Note: the PDK is modified. The flow below ran on IHP SG13G2 with a modified .lib file, in which the cells' delays, pin capacitances and power were randomly rescaled. The results are therefore not those of the original IHP SG13G2. The other PDK files (.lef, .gds, wire RC) are unchanged.

File: config.mk
export PLATFORM = ihp-sg13g2
export DESIGN_NAME = dispatch
export DESIGN_NICKNAME = d
export VERILOG_FILES = /design/src/rtl/dispatch.sv
export SDC_FILE = /design/constraint.sdc
export NUM_CORES = 1
export LEC_CHECK = 0
export BUFFER_PORTS_ARGS = -buffer_cell sg13g2_buf_2
export CAP_MARGIN = 10
export CORE_ASPECT_RATIO = 0.7
export CORE_MARGIN = 24
export CORE_UTILIZATION = 49
export DETAILED_ROUTE_END_ITERATION = 6
export HOLD_SLACK_MARGIN = 0.1
export LIB_FILES = /design/modified/sg13g2_stdcell_typ_1p20V_25C.lib
export PLACE_DENSITY_LB_ADDON = 0.08
export SYNTH_ARGS = -nofsm -noshare
export SYNTH_HDL_FRONTEND = slang
export SYNTH_SLANG_ARGS = --single-unit
File: constraint.sdc
create_clock -name clk -period 2.6 [get_ports clk]
set_clock_uncertainty 0.15 [all_clocks]
set_input_delay 0.52 -clock clk [delete_from_list [all_inputs] [get_ports clk]]
set_output_delay 0.52 -clock clk [all_outputs]
set_load 0.02 [all_outputs]
File: src/rtl/dispatch.sv
// Dispatch stage: 2-slot in-order buffer behind rename that writes the ROB and steers to the ALU/MDU/LSU RS.
// Optional performance counters are enabled with `define DISPATCH_PERF_EN.
package dispatch_pkg;
    localparam logic [6:0] OPC_LOAD   = 7'b0000011;
    localparam logic [6:0] OPC_STORE  = 7'b0100011;
    localparam logic [6:0] OPC_OP     = 7'b0110011;
    localparam logic [6:0] F7_MULDIV  = 7'b0000001;

    typedef struct packed {
        logic       is_valid;
        logic [6:0] opcode;
        logic [2:0] funct3;
        logic [6:0] funct7;
        logic [4:0] rd;
        logic [4:0] rs1;
        logic [4:0] rs2;
        logic [5:0] dest_tag;
    } instruction_t;
endpackage

module dispatch
    import dispatch_pkg::*;
#(
    parameter int PERF_CNT_W = 32
) (
    input  logic         clk,
    input  logic         rst,
    input  logic         flush,
    input  logic         rename_val,
    input  instruction_t renamed_inst0,
    input  instruction_t renamed_inst1,
    output logic         dispatch_rdy,
    output logic [1:0]   rob_we,
    output instruction_t rob_entry0,
    output instruction_t rob_entry1,
    input  logic [1:0]   alu_free,
    input  logic [1:0]   mdu_free,
    input  logic [1:0]   lsu_free,
    output logic [1:0]   alu_we,
    output instruction_t alu_inst0,
    output instruction_t alu_inst1,
    output logic [1:0]   mdu_we,
    output instruction_t mdu_inst0,
    output instruction_t mdu_inst1,
    output logic [1:0]   lsu_we,
    output instruction_t lsu_inst0,
    output instruction_t lsu_inst1
`ifdef DISPATCH_PERF_EN
    ,
    output logic [PERF_CNT_W-1:0] perf_disp_cnt,
    output logic [PERF_CNT_W-1:0] perf_stall_rs_cnt,
    output logic [PERF_CNT_W-1:0] perf_partial_cnt
`endif
);

    typedef enum logic [1:0] {CLS_ALU, CLS_MDU, CLS_LSU} cls_t;

    function automatic cls_t classify(input instruction_t inst);
        if (inst.opcode == OPC_LOAD || inst.opcode == OPC_STORE)
            return CLS_LSU;
        else if (inst.opcode == OPC_OP && inst.funct7 == F7_MULDIV)
            return CLS_MDU;
        else
            return CLS_ALU;
    endfunction

    function automatic logic [1:0] free_of(input cls_t c, input logic [1:0] a,
                                           input logic [1:0] m, input logic [1:0] l);
        case (c)
            CLS_MDU: return m;
            CLS_LSU: return l;
            default: return a;
        endcase
    endfunction

    instruction_t slot0_p0, slot1_p0;
    cls_t         cls0, cls1;
    logic         live, d0, d1, drain;
    logic [1:0]   need1;

    // ---- stage p0 -> decision: combinational from the registered slots ----
    always_comb begin
        live  = !rst && !flush;
        cls0  = classify(slot0_p0);
        cls1  = classify(slot1_p0);
        need1 = (cls1 == cls0) ? 2'd2 : 2'd1;
        d0    = live && slot0_p0.is_valid && (free_of(cls0, alu_free, mdu_free, lsu_free) >= 2'd1);
        d1    = d0 && slot1_p0.is_valid && (free_of(cls1, alu_free, mdu_free, lsu_free) >= need1);
        drain = !slot0_p0.is_valid || (d0 && (d1 || !slot1_p0.is_valid));
        dispatch_rdy = live && drain;
    end

    always_comb begin
        rob_we     = {d1, d0};
        rob_entry0 = d0 ? slot0_p0 : '0;
        rob_entry1 = d1 ? slot1_p0 : '0;
        alu_we = 2'b00; alu_inst0 = '0; alu_inst1 = '0;
        mdu_we = 2'b00; mdu_inst0 = '0; mdu_inst1 = '0;
        lsu_we = 2'b00; lsu_inst0 = '0; lsu_inst1 = '0;
        if (d0) begin
            case (cls0)
                CLS_MDU: begin mdu_we[0] = 1'b1; mdu_inst0 = slot0_p0; end
                CLS_LSU: begin lsu_we[0] = 1'b1; lsu_inst0 = slot0_p0; end
                default: begin alu_we[0] = 1'b1; alu_inst0 = slot0_p0; end
            endcase
        end
        // Younger takes port 1 only when it shares the older one's RS.
        if (d1) begin
            if (cls1 == cls0) begin
                case (cls1)
                    CLS_MDU: begin mdu_we[1] = 1'b1; mdu_inst1 = slot1_p0; end
                    CLS_LSU: begin lsu_we[1] = 1'b1; lsu_inst1 = slot1_p0; end
                    default: begin alu_we[1] = 1'b1; alu_inst1 = slot1_p0; end
                endcase
            end else begin
                case (cls1)
                    CLS_MDU: begin mdu_we[0] = 1'b1; mdu_inst0 = slot1_p0; end
                    CLS_LSU: begin lsu_we[0] = 1'b1; lsu_inst0 = slot1_p0; end
                    default: begin alu_we[0] = 1'b1; alu_inst0 = slot1_p0; end
                endcase
            end
        end
    end

    // ---- buffer update -> slots p0 ----
    always_ff @(posedge clk) begin
        if (rst || flush) begin
            slot0_p0 <= '0;
            slot1_p0 <= '0;
        end else if (drain) begin
            if (rename_val && renamed_inst0.is_valid) begin
                slot0_p0 <= renamed_inst0;
                slot1_p0 <= renamed_inst1.is_valid ? renamed_inst1 : '0;
            end else if (rename_val && renamed_inst1.is_valid) begin
                slot0_p0 <= renamed_inst1;
                slot1_p0 <= '0;
            end else begin
                slot0_p0 <= '0;
                slot1_p0 <= '0;
            end
        end else if (d0) begin
            slot0_p0 <= slot1_p0;
            slot1_p0 <= '0;
        end
    end

`ifdef DISPATCH_PERF_EN
    // Counters survive flush; only rst clears them.
    always_ff @(posedge clk) begin
        if (rst) begin
            perf_disp_cnt     <= '0;
            perf_stall_rs_cnt <= '0;
            perf_partial_cnt  <= '0;
        end else begin
            perf_disp_cnt <= perf_disp_cnt + PERF_CNT_W'(rob_we[0]) + PERF_CNT_W'(rob_we[1]);
            if (!flush && slot0_p0.is_valid && !d0)
                perf_stall_rs_cnt <= perf_stall_rs_cnt + 1'b1;
            if (d0 && slot1_p0.is_valid && !d1)
                perf_partial_cnt <= perf_partial_cnt + 1'b1;
        end
    end
`endif

endmodule

File: ihp-sg13g2_excerpts/config.mk
# Some lines of ihp-sg13g2/config.mk
# The design's config.mk overrides what is set with ?=.
export DONT_USE_CELLS += \
sg13g2_lgcp_1 \
sg13g2_sighold \
sg13g2_slgcp_1 \
sg13g2_dfrbp_2
export CORE_MARGIN ?= 17.5
export PLACE_DENSITY ?= 0.65
export MIN_ROUTING_LAYER    ?= Metal2
export MAX_ROUTING_LAYER    ?= Metal5
File: ihp-sg13g2_excerpts/tech.lef
# Some lines of ihp-sg13g2/lef/sg13g2_tech.lef
LAYER Metal2
  TYPE ROUTING ;
  DIRECTION VERTICAL ;
  PITCH 0.48 ;
  WIDTH 0.20 ;
END Metal2
LAYER Metal3
  TYPE ROUTING ;
  DIRECTION HORIZONTAL ;
  PITCH 0.42 ;
  WIDTH 0.20 ;
END Metal3
LAYER Metal4
  TYPE ROUTING ;
  DIRECTION VERTICAL ;
  PITCH 0.48 ;
  WIDTH 0.20 ;
END Metal4
LAYER Metal5
  TYPE ROUTING ;
  DIRECTION HORIZONTAL ;
  PITCH 0.42 ;
  WIDTH 0.20 ;
END Metal5
# Some lines of ihp-sg13g2/lef/sg13g2_stdcell.lef
SITE CoreSite
  CLASS CORE ;
  SIZE 0.48 BY 3.78 ;
END CoreSite
File: ihp-sg13g2_excerpts/setRC.tcl
# Some lines of ihp-sg13g2/setRC.tcl
# Resistance in kohm and capacitance in pF, per um of wire. Final timing uses extracted values instead.
set_layer_rc -layer Metal2 -resistance 2.53519E-03 -capacitance 1.69121E-04
set_layer_rc -layer Metal3 -resistance 1.54329E-03 -capacitance 1.82832E-04
set_layer_rc -layer Metal4 -resistance 6.31424E-04 -capacitance 1.66454E-04
set_layer_rc -layer Metal5 -resistance 6.84051E-04 -capacitance 8.57431E-05
set_wire_rc -signal -resistance 2.07259E-03 -capacitance 1.73072E-04
set_wire_rc -clock -resistance 2.48603E-03 -capacitance 1.44812E-04
File: ihp-sg13g2_excerpts/modified/cells.lib
/* modified .lib (not the original values) */
/* Excerpt of the modified library that the flow read. It holds, for a selection of cell families,
   the type with the most instances after synthesis (run 1). It also covers part of the worst setup
   path after synthesis (run 1). Delay tables are given for some arcs of that path, cut to the rows
   and columns near its slews and loads. Where several tables fit an arc's edges, the slowest sets
   its delay; tables that set no delay on this path are left out. The other tables are samples, cut
   to their first index points. Other cells, attributes and tables are omitted. */
/* /design/modified/sg13g2_stdcell_typ_1p20V_25C.lib (modified) */
library (sg13g2_stdcell_typ_1p20V_25C) {
  delay_model : table_lookup;
  capacitive_load_unit (1,pf);
  leakage_power_unit : "1pW";
  time_unit : "1ns";
  voltage_unit : "1V";
  input_threshold_pct_fall : 50;
  input_threshold_pct_rise : 50;
  nom_voltage : 1.2;
  output_threshold_pct_fall : 50;
  output_threshold_pct_rise : 50;
  slew_lower_threshold_pct_fall : 20;
  slew_lower_threshold_pct_rise : 20;
  slew_upper_threshold_pct_fall : 80;
  slew_upper_threshold_pct_rise : 80;
  power_lut_template (POWER_7x7ds1) {
    variable_1 : input_transition_time;
    variable_2 : total_output_net_capacitance;
  }
  lu_table_template (TIMING_DELAY_7x7ds1) {
    variable_1 : input_net_transition;
    variable_2 : total_output_net_capacitance;
  }
  power_lut_template (passive_POWER_7x1ds1) {
    variable_1 : input_transition_time;
  }
  cell (sg13g2_a221oi_1) {
    area : 14.5152;
    pin (Y) {
      direction : "output";
      function : "!((A1*A2)+(B1*B2)+C1)";
      timing () {
        related_pin : "B1";
        timing_sense : negative_unate;
        timing_type : combinational;
        when : "(A1 * !A2 * B2 * !C1)";
        cell_fall (TIMING_DELAY_7x7ds1) {
          index_1 ("0.0186, 0.0966");
          index_2 ("0.001, 0.0234");
          values ( \
            "0.0388439, 0.119462", \
            "0.0656499, 0.155437" \
          );
        }
      }
    }
    pin (A1) {
      direction : "input";
      capacitance : 0.00317421;
    }
    pin (A2) {
      direction : "input";
      capacitance : 0.00321264;
    }
    pin (B1) {
      direction : "input";
      capacitance : 0.00312925;
    }
    pin (B2) {
      direction : "input";
      capacitance : 0.00323203;
    }
    pin (C1) {
      direction : "input";
      capacitance : 0.00305581;
    }
  }
  cell (sg13g2_a22oi_1) {
    area : 10.8486;
    cell_leakage_power : 86.0963;
    pin (Y) {
      direction : "output";
      function : "!((A1*A2)+(B1*B2))";
    }
    pin (A1) {
      direction : "input";
      capacitance : 0.00332086;
    }
    pin (A2) {
      direction : "input";
      capacitance : 0.00331239;
    }
    pin (B1) {
      direction : "input";
      capacitance : 0.00325052;
    }
    pin (B2) {
      direction : "input";
      capacitance : 0.00322647;
    }
  }
  cell (sg13g2_and2_1) {
    area : 9.072;
    cell_leakage_power : 130.73;
    pin (X) {
      direction : "output";
      function : "(A*B)";
      timing () {
        related_pin : "A";
        timing_sense : positive_unate;
        timing_type : combinational;
        cell_rise (TIMING_DELAY_7x7ds1) {
          index_1 ("0.0186, 0.0966, 0.174");
          index_2 ("0.001, 0.0234, 0.039");
          values ( \
            "0.0841978, 0.171554, 0.227057", \
            "0.125079, 0.213671, 0.269077", \
            "0.151906, 0.241548, 0.297241" \
          );
        }
      }
      internal_power () {
        related_pin : "B";
        rise_power (POWER_7x7ds1) {
          index_1 ("0.0186, 0.0966");
          index_2 ("0.001, 0.0234");
          values ( \
            "0.0100918, 0.0106115", \
            "0.00977339, 0.0102387" \
          );
        }
      }
    }
    pin (A) {
      direction : "input";
      capacitance : 0.00246628;
    }
    pin (B) {
      direction : "input";
      capacitance : 0.00246004;
    }
  }
  cell (sg13g2_buf_1) {
    area : 7.2576;
    cell_leakage_power : 54.0553;
    pin (X) {
      direction : "output";
      function : "A";
    }
    pin (A) {
      direction : "input";
      capacitance : 0.00217285;
    }
  }
  cell (sg13g2_buf_4) {
    area : 14.5152;
    pin (X) {
      direction : "output";
      function : "A";
      timing () {
        related_pin : "A";
        timing_sense : positive_unate;
        timing_type : combinational;
        cell_rise (TIMING_DELAY_7x7ds1) {
          index_1 ("0.0186, 0.0966");
          index_2 ("0.001, 0.0936, 0.156");
          values ( \
            "0.0552729, 0.114248, 0.148585", \
            "0.0877984, 0.147696, 0.181855" \
          );
        }
      }
    }
    pin (A) {
      direction : "input";
      capacitance : 0.00355406;
    }
  }
  cell (sg13g2_dfrbpq_1) {
    area : 48.9888;
    cell_leakage_power : 357.361;
    pin (Q) {
      direction : "output";
      function : "IQ";
      timing () {
        related_pin : "CLK";
        timing_sense : non_unate;
        timing_type : rising_edge;
        cell_rise (TIMING_DELAY_7x7ds1) {
          index_1 ("0.0186, 0.0966, 0.174");
          index_2 ("0.001, 0.0234, 0.039");
          values ( \
            "0.186011, 0.263652, 0.315198", \
            "0.230721, 0.309045, 0.360729", \
            "0.261267, 0.339448, 0.391118" \
          );
        }
      }
    }
    pin (CLK) {
      direction : "input";
      capacitance : 0.00268659;
      internal_power () {
        rise_power (passive_POWER_7x1ds1) {
          index_1 ("0.0186, 0.0966");
          values ( \
            "0.0138085, 0.0133256" \
          );
        }
      }
    }
    pin (D) {
      direction : "input";
      capacitance : 0.00137703;
    }
    pin (RESET_B) {
      direction : "input";
      capacitance : 0.00493406;
    }
    ff (IQ,IQN) {
      clear : "RESET_B'";
      clocked_on : "CLK";
      next_state : "D";
    }
  }
  cell (sg13g2_inv_1) {
    area : 5.4432;
    cell_leakage_power : 60.4831;
    pin (Y) {
      direction : "output";
      function : "!(A)";
      timing () {
        related_pin : "A";
        timing_sense : negative_unate;
        timing_type : combinational;
        cell_rise (TIMING_DELAY_7x7ds1) {
          index_1 ("0.0186, 0.0966");
          index_2 ("0.001, 0.0234, 0.039");
          values ( \
            "0.0257059, 0.106121, 0.160171", \
            "0.0497917, 0.159224, 0.215427" \
          );
        }
      }
    }
    pin (A) {
      direction : "input";
      capacitance : 0.00298215;
    }
  }
  cell (sg13g2_mux2_1) {
    area : 18.144;
    cell_leakage_power : 133.023;
    pin (X) {
      direction : "output";
      function : "(!S*A0)+(S*A1)";
      timing () {
        related_pin : "A0";
        timing_sense : positive_unate;
        timing_type : combinational;
        cell_rise (TIMING_DELAY_7x7ds1) {
          index_1 ("0.0186, 0.0966");
          index_2 ("0.001, 0.0234");
          values ( \
            "0.0730967, 0.138437", \
            "0.105955, 0.171603" \
          );
        }
      }
    }
    pin (A0) {
      direction : "input";
      capacitance : 0.00286397;
    }
    pin (A1) {
      direction : "input";
      capacitance : 0.00297115;
    }
    pin (S) {
      direction : "input";
      capacitance : 0.00520182;
    }
  }
  cell (sg13g2_nand3_1) {
    area : 9.072;
    cell_leakage_power : 63.6449;
    pin (Y) {
      direction : "output";
      function : "!(A*B*C)";
      internal_power () {
        related_pin : "C";
        rise_power (POWER_7x7ds1) {
          index_1 ("0.0186, 0.0966, 0.174");
          index_2 ("0.001, 0.0234, 0.039");
          values ( \
            "0.00433077, 0.00435272, 0.00427977", \
            "0.00393981, 0.00415624, 0.00414557", \
            "0.00405009, 0.00405238, 0.00411092" \
          );
        }
      }
    }
    pin (A) {
      direction : "input";
      capacitance : 0.00262059;
    }
    pin (B) {
      direction : "input";
      capacitance : 0.00273864;
    }
    pin (C) {
      direction : "input";
      capacitance : 0.00271104;
    }
  }
  cell (sg13g2_nand4_1) {
    area : 10.8864;
    pin (Y) {
      direction : "output";
      function : "!(A*B*C*D)";
      timing () {
        related_pin : "C";
        timing_sense : negative_unate;
        timing_type : combinational;
        cell_fall (TIMING_DELAY_7x7ds1) {
          index_1 ("0.0186, 0.0966, 0.174");
          index_2 ("0.001, 0.0234, 0.039");
          values ( \
            "0.0799816, 0.259685, 0.383417", \
            "0.105888, 0.289973, 0.414126", \
            "0.123991, 0.316302, 0.441156" \
          );
        }
      }
    }
    pin (A) {
      direction : "input";
      capacitance : 0.00261264;
    }
    pin (B) {
      direction : "input";
      capacitance : 0.00273941;
    }
    pin (C) {
      direction : "input";
      capacitance : 0.00275645;
    }
    pin (D) {
      direction : "input";
      capacitance : 0.0027294;
    }
  }
  cell (sg13g2_nor2_1) {
    area : 7.2576;
    cell_leakage_power : 76.2896;
    pin (Y) {
      direction : "output";
      function : "!(A+B)";
    }
    pin (A) {
      direction : "input";
      capacitance : 0.00316231;
    }
    pin (B) {
      direction : "input";
      capacitance : 0.00303582;
    }
  }
  cell (sg13g2_nor2b_2) {
    area : 12.7008;
    pin (Y) {
      direction : "output";
      function : "!(A+!B_N)";
      timing () {
        related_pin : "B_N";
        timing_sense : positive_unate;
        timing_type : combinational;
        cell_rise (TIMING_DELAY_7x7ds1) {
          index_1 ("0.0186, 0.0966");
          index_2 ("0.001, 0.0468");
          values ( \
            "0.100553, 0.273897", \
            "0.149228, 0.322723" \
          );
        }
      }
    }
    pin (A) {
      direction : "input";
      capacitance : 0.00589852;
    }
    pin (B_N) {
      direction : "input";
      capacitance : 0.00278769;
    }
  }
  cell (sg13g2_o21ai_1) {
    area : 9.072;
    cell_leakage_power : 112.71;
    pin (Y) {
      direction : "output";
      function : "!((A1+A2)*B1)";
      timing () {
        related_pin : "A2";
        timing_sense : negative_unate;
        timing_type : combinational;
        cell_rise (TIMING_DELAY_7x7ds1) {
          index_1 ("0.0186, 0.0966");
          index_2 ("0.0234, 0.039");
          values ( \
            "0.183909, 0.275176", \
            "0.214193, 0.305759" \
          );
        }
      }
    }
    pin (A1) {
      direction : "input";
      capacitance : 0.00320297;
    }
    pin (A2) {
      direction : "input";
      capacitance : 0.00317357;
    }
    pin (B1) {
      direction : "input";
      capacitance : 0.00304915;
    }
  }
  cell (sg13g2_or2_1) {
    area : 9.072;
    pin (X) {
      direction : "output";
      function : "(A+B)";
      timing () {
        related_pin : "B";
        timing_sense : positive_unate;
        timing_type : combinational;
        cell_fall (TIMING_DELAY_7x7ds1) {
          index_1 ("0.0186, 0.0966");
          index_2 ("0.001, 0.0234");
          values ( \
            "0.068813, 0.120636", \
            "0.0943816, 0.146897" \
          );
        }
      }
    }
    pin (A) {
      direction : "input";
      capacitance : 0.00192563;
    }
    pin (B) {
      direction : "input";
      capacitance : 0.00179175;
    }
  }
  cell (sg13g2_or3_1) {
    area : 12.7008;
    cell_leakage_power : 97.5384;
    pin (X) {
      direction : "output";
      function : "(A+B+C)";
    }
    pin (A) {
      direction : "input";
      capacitance : 0.0020235;
    }
    pin (B) {
      direction : "input";
      capacitance : 0.00197155;
    }
    pin (C) {
      direction : "input";
      capacitance : 0.0018744;
    }
  }
  cell (sg13g2_tiehi) {
    area : 7.2576;
    cell_leakage_power : 58.6468;
    pin (L_HI) {
      direction : "output";
      function : "1";
    }
  }
  cell (sg13g2_xnor2_1) {
    area : 14.5152;
    cell_leakage_power : 109.07;
    pin (Y) {
      direction : "output";
      function : "!(A^B)";
      timing () {
        related_pin : "A";
        timing_sense : non_unate;
        timing_type : combinational;
        cell_rise (TIMING_DELAY_7x7ds1) {
          index_1 ("0.0186, 0.0966, 0.174");
          index_2 ("0.001, 0.0234, 0.039");
          values ( \
            "0.0592917, 0.203192, 0.301218", \
            "0.0893122, 0.238255, 0.336678", \
            "0.107961, 0.26854, 0.367813" \
          );
        }
      }
    }
    pin (A) {
      direction : "input";
      capacitance : 0.00427256;
    }
    pin (B) {
      direction : "input";
      capacitance : 0.00386712;
    }
  }
}
Results with the modified .lib:
---- The excerpt's cells in the synthesized netlist (run 1) ----
cells by type
  library cell                   count  area of all instances (sq um)
  and2_1                         175    1587.6
  buf_1                          165    1197.5
  nand3_1                        147    1333.6
  o21ai_1                        140    1270.1
  dfrbpq_1                       78     3821.1
  inv_1                          48     261.3
  a22oi_1                        42     455.6
  or3_1                          34     431.8
  buf_4                          16     232.2
  nor2_1                         9      65.3
  nand4_1                        6      65.3
  or2_1                          6      54.4
  mux2_1                         2      36.3
  xnor2_1                        2      29.0
  a221oi_1                       1      14.5
  nor2b_2                        1      12.7
  tiehi                          1      7.3
  types not in the excerpt (20)  199    1738.2
  all cells                      1072   12613.9

---- Worst setup path after synthesis (run 1), arc by arc ----
No wires, ideal clock.
launch
  kind .................................... register to output
  launch clock arrival .................... 0.0000 ns
arcs
  library cell  arc     edge in and out  input transition (ns)  fanout  load (pF)  arc delay (ns)
  dfrbpq_1      CLK->Q  rise->rise       0.0000                 6       0.0156     0.2257
  nor2b_2       B_N->Y  rise->rise       0.0870                 2       0.0053     0.1596
  nand4_1       C->Y    rise->fall       0.0630                 3       0.0094     0.1632
  nor2_1        A->Y    fall->rise       0.1464                 1       0.0037     0.1174
  buf_4         A->X    rise->rise       0.0811                 9       0.0258     0.0974
  a221oi_1      B1->Y   rise->fall       0.0350                 1       0.0021     0.0487
  buf_1         A->X    fall->fall       0.0533                 5       0.0121     0.0741
  or2_1         B->X    fall->fall       0.0371                 1       0.0034     0.0805
  buf_4         A->X    fall->fall       0.0236                 6       0.0214     0.0616
  inv_1         A->Y    fall->rise       0.0245                 6       0.0148     0.0786
  nand4_1       A->Y    rise->fall       0.0851                 1       0.0021     0.0898
  buf_1         A->X    fall->fall       0.0731                 6       0.0154     0.0872
  buf_1         A->X    fall->fall       0.0448                 10      0.0300     0.1046
  o21ai_1       A2->Y   fall->rise       0.0776                 4       0.0266     0.2256
  buf_1         A->X    rise->rise       0.2487                 1       0.0200     0.1371
end of the path
  data arrival time ....................... 1.7509 ns
  required time ........................... 1.9300 ns
  setup slack ............................. 0.1791 ns

Results with the modified .lib:
==> impl_metrics.py, run 1 <==
metrics = {
    "status": {
        "outcome": "finished with violations",
        "violations": "max-fanout violations",
    },
    "sta": {
        "fin_crit_sh": 0.972,
        "drv_fanout": 1,
        "grt_setup_unrepaired": "true",
        "relSlewSlack": 0.835,
        "worst_slew_pin_slew_ns": 0.415,
        "finalCriticalPeriod_ns": 2.53,
        "fmax_mhz": 396,
        "setup_violations": 0,
        "setup_ws_ns": 0.0723,
        "slew_viol_final": 0,
        "hold_viol": 0,
    },
    "logic_synthesis": {
        "syn_area_per_cell_um2": 11.8,
        "synth.distinct_cells": 37,
        "synthTopCellsByArea": "dfrbpq_1, and2_1, nand3_1, o21ai_1, buf_1",
        "seq_area_frac_synth": 0.303,
        "synthFlopType": "dfrbpq_1",
        "yosysTopAreaCell": "dfrbpq_1",
        "ys_warn_count": 1,
        "synth_top_area_frac": 0.303,
        "synthCells": 1072,
        "netlist_area_mm2": 0.0126,
        "synth-seq-cells": 78,
    },
    "floorplanning": {
        "nWellTaps": 0,
        "rows": 34,
        "die_w_um": 240,
        "die_h_um": 182,
        "coreArea_mm2": 0.0246,
        "start_util": 0.513,
        "dieArea_mm2": 0.0437,
        "ios": 409,
    },
    "routing": {
        "via_per_inst": 5.65,
        "drt-initial-drc-count": 436,
        "routed_wl_mm": 48.8,
        "firstDrtPassIters": 4,
        "drc": 0,
        "vias": 8942,
        "drt.antenna.violating_nets": 0,
        "avgRoutedWirePerCell_um": 30.8,
    },
    "power": {
        "max-vdd-ir-drop_mv": 14.2,
        "p_comb_frac": 0.057,
        "p_leak_nw": 441,
        "p_sw_w": 0.000538,
        "p_int_w": 0.00351,
        "clkPwrFrac": 0.428,
        "swShare": 0.133,
        "pwr-share-seq": 0.515,
        "cellPowerDensity_mw_per_mm2": 226,
    },
    "critical_path": {
        "critPathCaptureType": "primary output",
        "critPathMaxFanout": 8,
        "rr_worst_depth": 13,
        "crit_type": "flop to primary output",
        "cp.required_ns": 1.93,
        "critPathLaunchType": "flop",
        "arrival_ns": 1.86,
    },
    "finish": {
        "n_antenna_cell": 0,
        "fin_cells": 1583,
        "drive_above_1_share": 0.310,
        "n_fill_cell": 1292,
        "area_growth_pct": 42.1,
        "finalNetCount": 1671,
    },
    "clock_tree": {
        "clk_pin_slew_worst_paths_ns": 0.02,
        "ctsHtreeMaxLevel": 4,
        "hold_buffers": 0,
        "cts_buffer_depth": 2,
        "cts_num_sinks": 78,
        "numCtsBuffers": 17,
        "clock_latency_ns": 0.22,
        "cts_root_buf": "buf_8",
        "cts_tree": "built",
    },
    "placed_design": {
        "port_buffers": 382,
        "dp_slack_ns": 0.00590,
        "dp_cells": 1534,
        "routabilityCongestion": 0.630,
        "post-dp-hpwl_mm": 40.8,
    },
    "global_routing": {
        "grt_pass1_vias": 8807,
        "grt_pass1_wl_mm": 69.4,
        "grt_max_degree": 17,
        "grt-ovfl-total": 0,
        "grt_antenna_before_repair": 0,
        "globalRouteTotalUtil": 0.140,
    },
    "job": {
        "drv_cap": 0,
    },
    "hold_path": {
        "whs_path_depth": 2,
        "hold_path.class": "flop to flop",
    },
}
==> per-layer routing <==
metal	global-route usage	up-vias	wire length (um)
Metal2	0.334	4168	25000
Metal5	0.000157	-	54
Metal4	0.000893	8	1460
Metal3	0.235	290	22300
Metal1	-	4476	-
==> power by group through the flow <==
stage          combinational [W]  clock [W]  sequential (W)
2_1_floorplan           0.000130          0         0.00209
3_3_place_gp            0.000212          0         0.00210
3_5_place_dp            0.000215          0         0.00210
4_1_cts                 0.000217    0.00175         0.00208
5_1_grt                 0.000250    0.00180         0.00209
6_report                0.000231    0.00173         0.00209
==> Yosys cell counts (3+ instances only) <==
cell type,instances
buf_4,16
and2_1,175
or2_1,6
nand2_1,130
a22oi_1,42
dfrbpq_1,78
nor2_1,9
nand3_1,147
inv_1,48
buf_1,165
nand4_1,6
buf_2,7
a21o_1,8
nand2b_1,7
a21oi_1,14
and3_1,6
or3_1,34
and4_1,3
o21ai_1,140
nor3_1,3
nor2b_1,3
nor4_1,3
==> registers in the layout, indices dropped and copies added, names as in the netlist <==
signal	cells
slot0_p0	39
slot1_p0	39
==> worst paths after layout <==
kind,start,endpoint,slack (ns)
hold reg to reg,slot0_p0[34],slot0_p0[34],0.22
setup / recovery,slot0_p0[35],mdu_inst1[8],0.07
hold / removal,slot0_p0[34],slot0_p0[34],0.22
setup reg to reg,slot1_p0[25],slot0_p0[30],0.38
==> area by class of cell <==
class	instances	area, um^2	share of cell area
Multi-Input combinational cell	753	7030	0.392
Timing Repair Buffer	580	5270	0.294
Sequential cell	78	3840	0.214
Tie cell	104	755	0.0421
Clock buffer	17	749	0.0418
Inverter	49	270	0.0151
Clock inverter	2	10.9	0.000607
==> cells by family after synthesis <==
kind of cell,after synthesis,share of synthesized area
flip-flops,78,0.303
other,2,0.00115
XOR/XNOR,2,0.00230
buffers and inverters,239,0.143
multiplexers,2,0.00288
AO/OA/AOI/OAI,205,0.156
AND/OR/NAND/NOR,544,0.391
==> cells in the final DEF (no fill, tap or decap), types with 7 or more instances in the layout <==
cell type  count
buf_8         14
or3_1         34
dfrbpq_2       9
nand2_1      129
inv_1         49
tielo         26
buf_1        140
a22oi_1       42
buf_4         13
nand3_1      147
o21ai_1      140
nand2b_1       7
tiehi         78
buf_16        16
a21oi_1       14
buf_2        414
dfrbpq_1      69
a21o_1         8
and2_1       173
==> critical path, cell delays in order, from the launching register on <==
cell and delay (ns):
dfrbpq_1 0.20, buf_1 0.05, buf_1 0.11, or3_1 0.16, nor2_1 0.11, buf_1 0.10, a221oi_1 0.09, or2_1 0.12
buf_2 0.09, nor4_2 0.17, buf_2 0.10, buf_2 0.08, buf_4 0.09, and2_1 0.11, buf_2 0.08
==> through the flow <==
step	total power, W	instance area [um^2]	util	hold WS (ns)	setup TNS, ns
5_1_grt	0.00414	17900	0.728	0.244	-2.12
4_1_cts	0.00405	17500	0.709	0.229	0
2_1_floorplan	0.00222	13400	-	0.171	0
6_report	0.00405	17900	0.728	0.221	0
3_5_place_dp	0.00231	16600	0.673	0.220	0
3_3_place_gp	0.00231	16600	0.673	0.217	0
==> timing repair <==
item                                   CTS  global route
setup buffers                            8            24
gates resized for setup                 20            68
cloned                                   0             0
setup endpoints to repair              256           263
pin swaps                                9            24
endpoints found under the hold margin    0             0
Power figures use the tool's default switching activity.
==> inputs of run 2 (changes only) <==
Settings changed: BUFFER_PORTS_ARGS -buffer_cell sg13g2_buf_2 to unset, CORE_UTILIZATION 49 to 25, DONT_BUFFER_PORTS set to 1.
Results with the modified .lib:
==> run 2 against run 1 <==
  * The flow finishes with violations (max-fanout violations, negative setup slack)
  * Power shrank 0.73%
  * Cell count down 4.2%
  * Wire length rose by 14%
  * Global-route usage down 4.6 points
  * Critical endpoint is now mdu_inst1[5]
  * Largest cell class unchanged
==> impl_metrics.py, run 2 (synthesis results as in run 1) <==
metrics = {
    "status": {
        "outcome": "finished with violations",
        "violations": "max-fanout violations, negative setup slack",
    },
    "finish": {
        "n_fill_cell": 3301,
        "final_common_cell": "buf_2",
        "drive_above_1_share": 0.279,
        "fin_area_mm2": 0.0188,
        "fin_cells": 1516,
        "area_growth_pct": 49.1,
        "finalNetCount": 1604,
        "final_cell_mix": "buf_2, and2_1, nand3_1, buf_1, o21ai_1",
        "n_antenna_cell": 0,
        "reg_top3": "slot0_p0 x39, slot1_p0 x39",
    },
    "floorplanning": {
        "die_h_um": 236,
        "nWellTaps": 0,
        "ios": 409,
        "coreArea_mm2": 0.0497,
        "rows": 49,
        "dieArea_mm2": 0.0747,
        "die_w_um": 316,
        "start_util": 0.254,
    },
    "critical_path": {
        "r2r_slack_ns": 0.36,
        "crit_slowest_cell": "dfrbpq_1",
        "critPathCaptureType": "primary output",
        "rr_worst_depth": 12,
        "critPathTopFamily": "simple AND/OR/NAND/NOR gates",
        "cp.required_ns": 1.93,
        "crit_top_cell": "buf_2",
        "cp_num_buf_inv": 6,
        "cp_cell_sequence": "nor2b_2 -> and4_1 -> buf_2 -> and3_1 -> o21ai_1 -> and3_2 -> nor4_2 -> buf_2 -> buf_2 -> buf_8 -> buf_8 -> and2_1 -> buf_2",
        "arrival_ns": 1.94,
        "critPathLaunchType": "flop",
        "reg2reg_to": "slot0_p0[14]",
        "r2r-start": "slot1_p0[25]",
        "critPathMaxFanout": 4,
        "cpPeakStageDelay_ns": 0.22,
        "crit_type": "flop to primary output",
    },
    "routing": {
        "wl_metal4_um": 373,
        "firstDrtPassIters": 4,
        "via_per_inst": 5.55,
        "drt-initial-drc-count": 358,
        "wl_metal2_mm": 26.9,
        "routed_wl_mm": 55.8,
        "drt.antenna.violating_nets": 0,
        "avgRoutedWirePerCell_um": 36.8,
        "vias": 8409,
        "routed-wl-metal3_mm": 28.5,
        "drc": 0,
    },
    "clock_tree": {
        "cts_buffer_depth": 2,
        "cts_root_buf": "buf_8",
        "cts_tree": "built",
        "ctsHtreeMaxLevel": 4,
        "clk_pin_slew_worst_paths_ns": 0.02,
        "cts_num_sinks": 78,
        "numCtsBuffers": 17,
        "clock_latency_ns": 0.22,
    },
    "power": {
        "p_int_w": 0.00347,
        "pwr-share-seq": 0.518,
        "swShare": 0.137,
        "cellPowerDensity_mw_per_mm2": 214,
        "p_leak_nw": 1970,
        "max-vdd-ir-drop_mv": 5.99,
        "p_sw_w": 0.000551,
        "p_comb_frac": 0.043,
        "clkPwrFrac": 0.439,
    },
    "global_routing": {
        "grt_antenna_before_repair": 0,
        "grt_max_degree": 17,
        "globalRouteTotalUtil": 0.0939,
        "grt_pass1_vias": 8957,
        "grt-ovfl-total": 0,
        "grt_pass1_wl_mm": 75.8,
    },
    "placed_design": {
        "dp_cells": 1433,
        "dpl_cell_area_mm2": 0.0160,
        "routabilityCongestion": 0.605,
        "port_buffers": 0,
        "post-dp-hpwl_mm": 46.6,
    },
    "sta": {
        "setup_violations": 3,
        "hold_viol": 0,
        "relSlewSlack": 0.823,
        "grt_setup_unrepaired": "true",
        "drv_fanout": 1,
        "setup_ws_ns": -0.00647,
        "fin_crit_sh": 1.00,
        "fmax_mhz": 384,
        "finalCriticalPeriod_ns": 2.61,
        "worst_slew_pin_slew_ns": 0.443,
        "slew_viol_final": 0,
    },
    "hold_path": {
        "hold_path.class": "flop to flop",
        "hold_path_end": "slot0_p0[27]",
        "whs_path_depth": 2,
        "hold_start": "slot0_p0[27]",
    },
    "job": {
        "drv_cap": 0,
    },
}
-- run 2: changes by cell type in the layout (fill, tap and decap cells not counted), sizes merged --
cell / previous run / this run
buf: 597 / 530
-- run 2: metrics by stage --
stage / utilization / hold slack (ns) / TNS (ns) / setup WS [ns] / power [W]
6_report: 0.378 / 0.216 / -0.0152 / -0.00647 / 0.00402
5_1_grt: 0.378 / 0.227 / -16.58 / -0.155 / 0.00412
4_1_cts: 0.342 / 0.215 / -0.0211 / -0.00794 / 0.00404
3_5_place_dp: 0.322 / 0.223 / -0.00617 / -0.00617 / 0.00226
3_3_place_gp: 0.322 / 0.223 / -0.0769 / -0.0274 / 0.00226
2_1_floorplan: - / 0.171 / 0 / 0.179 / 0.00222
-- run 2: layout make-up --
cell class                 count  area, um^2  area share
clock buffer                  17         749      0.0398
timing repair buffer         513        6150       0.327
inverter                      49         274      0.0146
sequential                    78        3830       0.204
tie                          104         755      0.0401
clock inverter                 2        10.9    0.000579
multi-input combinational    753        7040       0.374
-- run 2: how the worst max path moves through the flow --
stage,from,endpoint,slack (ns),depth (start not counted)
floorplan,slot0_p0[35],lsu_inst0[32],0.18,14
global placement,slot1_p0[22],alu_inst0[33],-0.03,9
detailed placement,slot1_p0[22],lsu_inst0[12],-0.006,11
CTS,slot0_p0[35],rob_entry1[12],-0.008,11
global route,slot0_p0[35],lsu_inst1[25],-0.15,14
finish,slot0_p0[35],mdu_inst1[5],-0.006,13
-- run 2: worst register-to-register path: stages, from the launching register on --
cell and delay [ns]:
dfrbpq_1 0.23, buf_1 0.14, nor2_1 0.16, nand4_1 0.19
nor4_1 0.22, a22oi_1 0.10, a22oi_1 0.22, buf_1 0.17
buf_1 0.13, buf_1 0.11, buf_1 0.12, or3_1 0.09
nand3_1 0.06
-- run 2: metal layers --
metal | GRT usage | vias to the layer above | part of all wire
Metal1 | - | 4343 | -
Metal2 | 0.198 | 3989 | 0.48
Metal3 | 0.178 | 77 | 0.51
Metal4 | 0 | 0 | 0.0067
Metal5 | 0 | - | 0
-- run 2: power groups by stage --
stage | sequential (W) | combinational [W] | clock [W]
4_1_cts | 0.00208 | 0.000163 | 0.00179
5_1_grt | 0.00209 | 0.000192 | 0.00185
3_3_place_gp | 0.00210 | 0.000161 | 0
3_5_place_dp | 0.00210 | 0.000160 | 0
6_report | 0.00209 | 0.000171 | 0.00177
2_1_floorplan | 0.00209 | 0.000130 | 0
-- run 2: timing repair --
action                                  in CTS  in global routing
setup buffers                               11                 53
hold buffers                                 0                  0
pin swaps                                   11                 47
hold endpoints to repair                     0                  0
endpoints found under the setup margin     272                272
gates resized for setup                     29                155
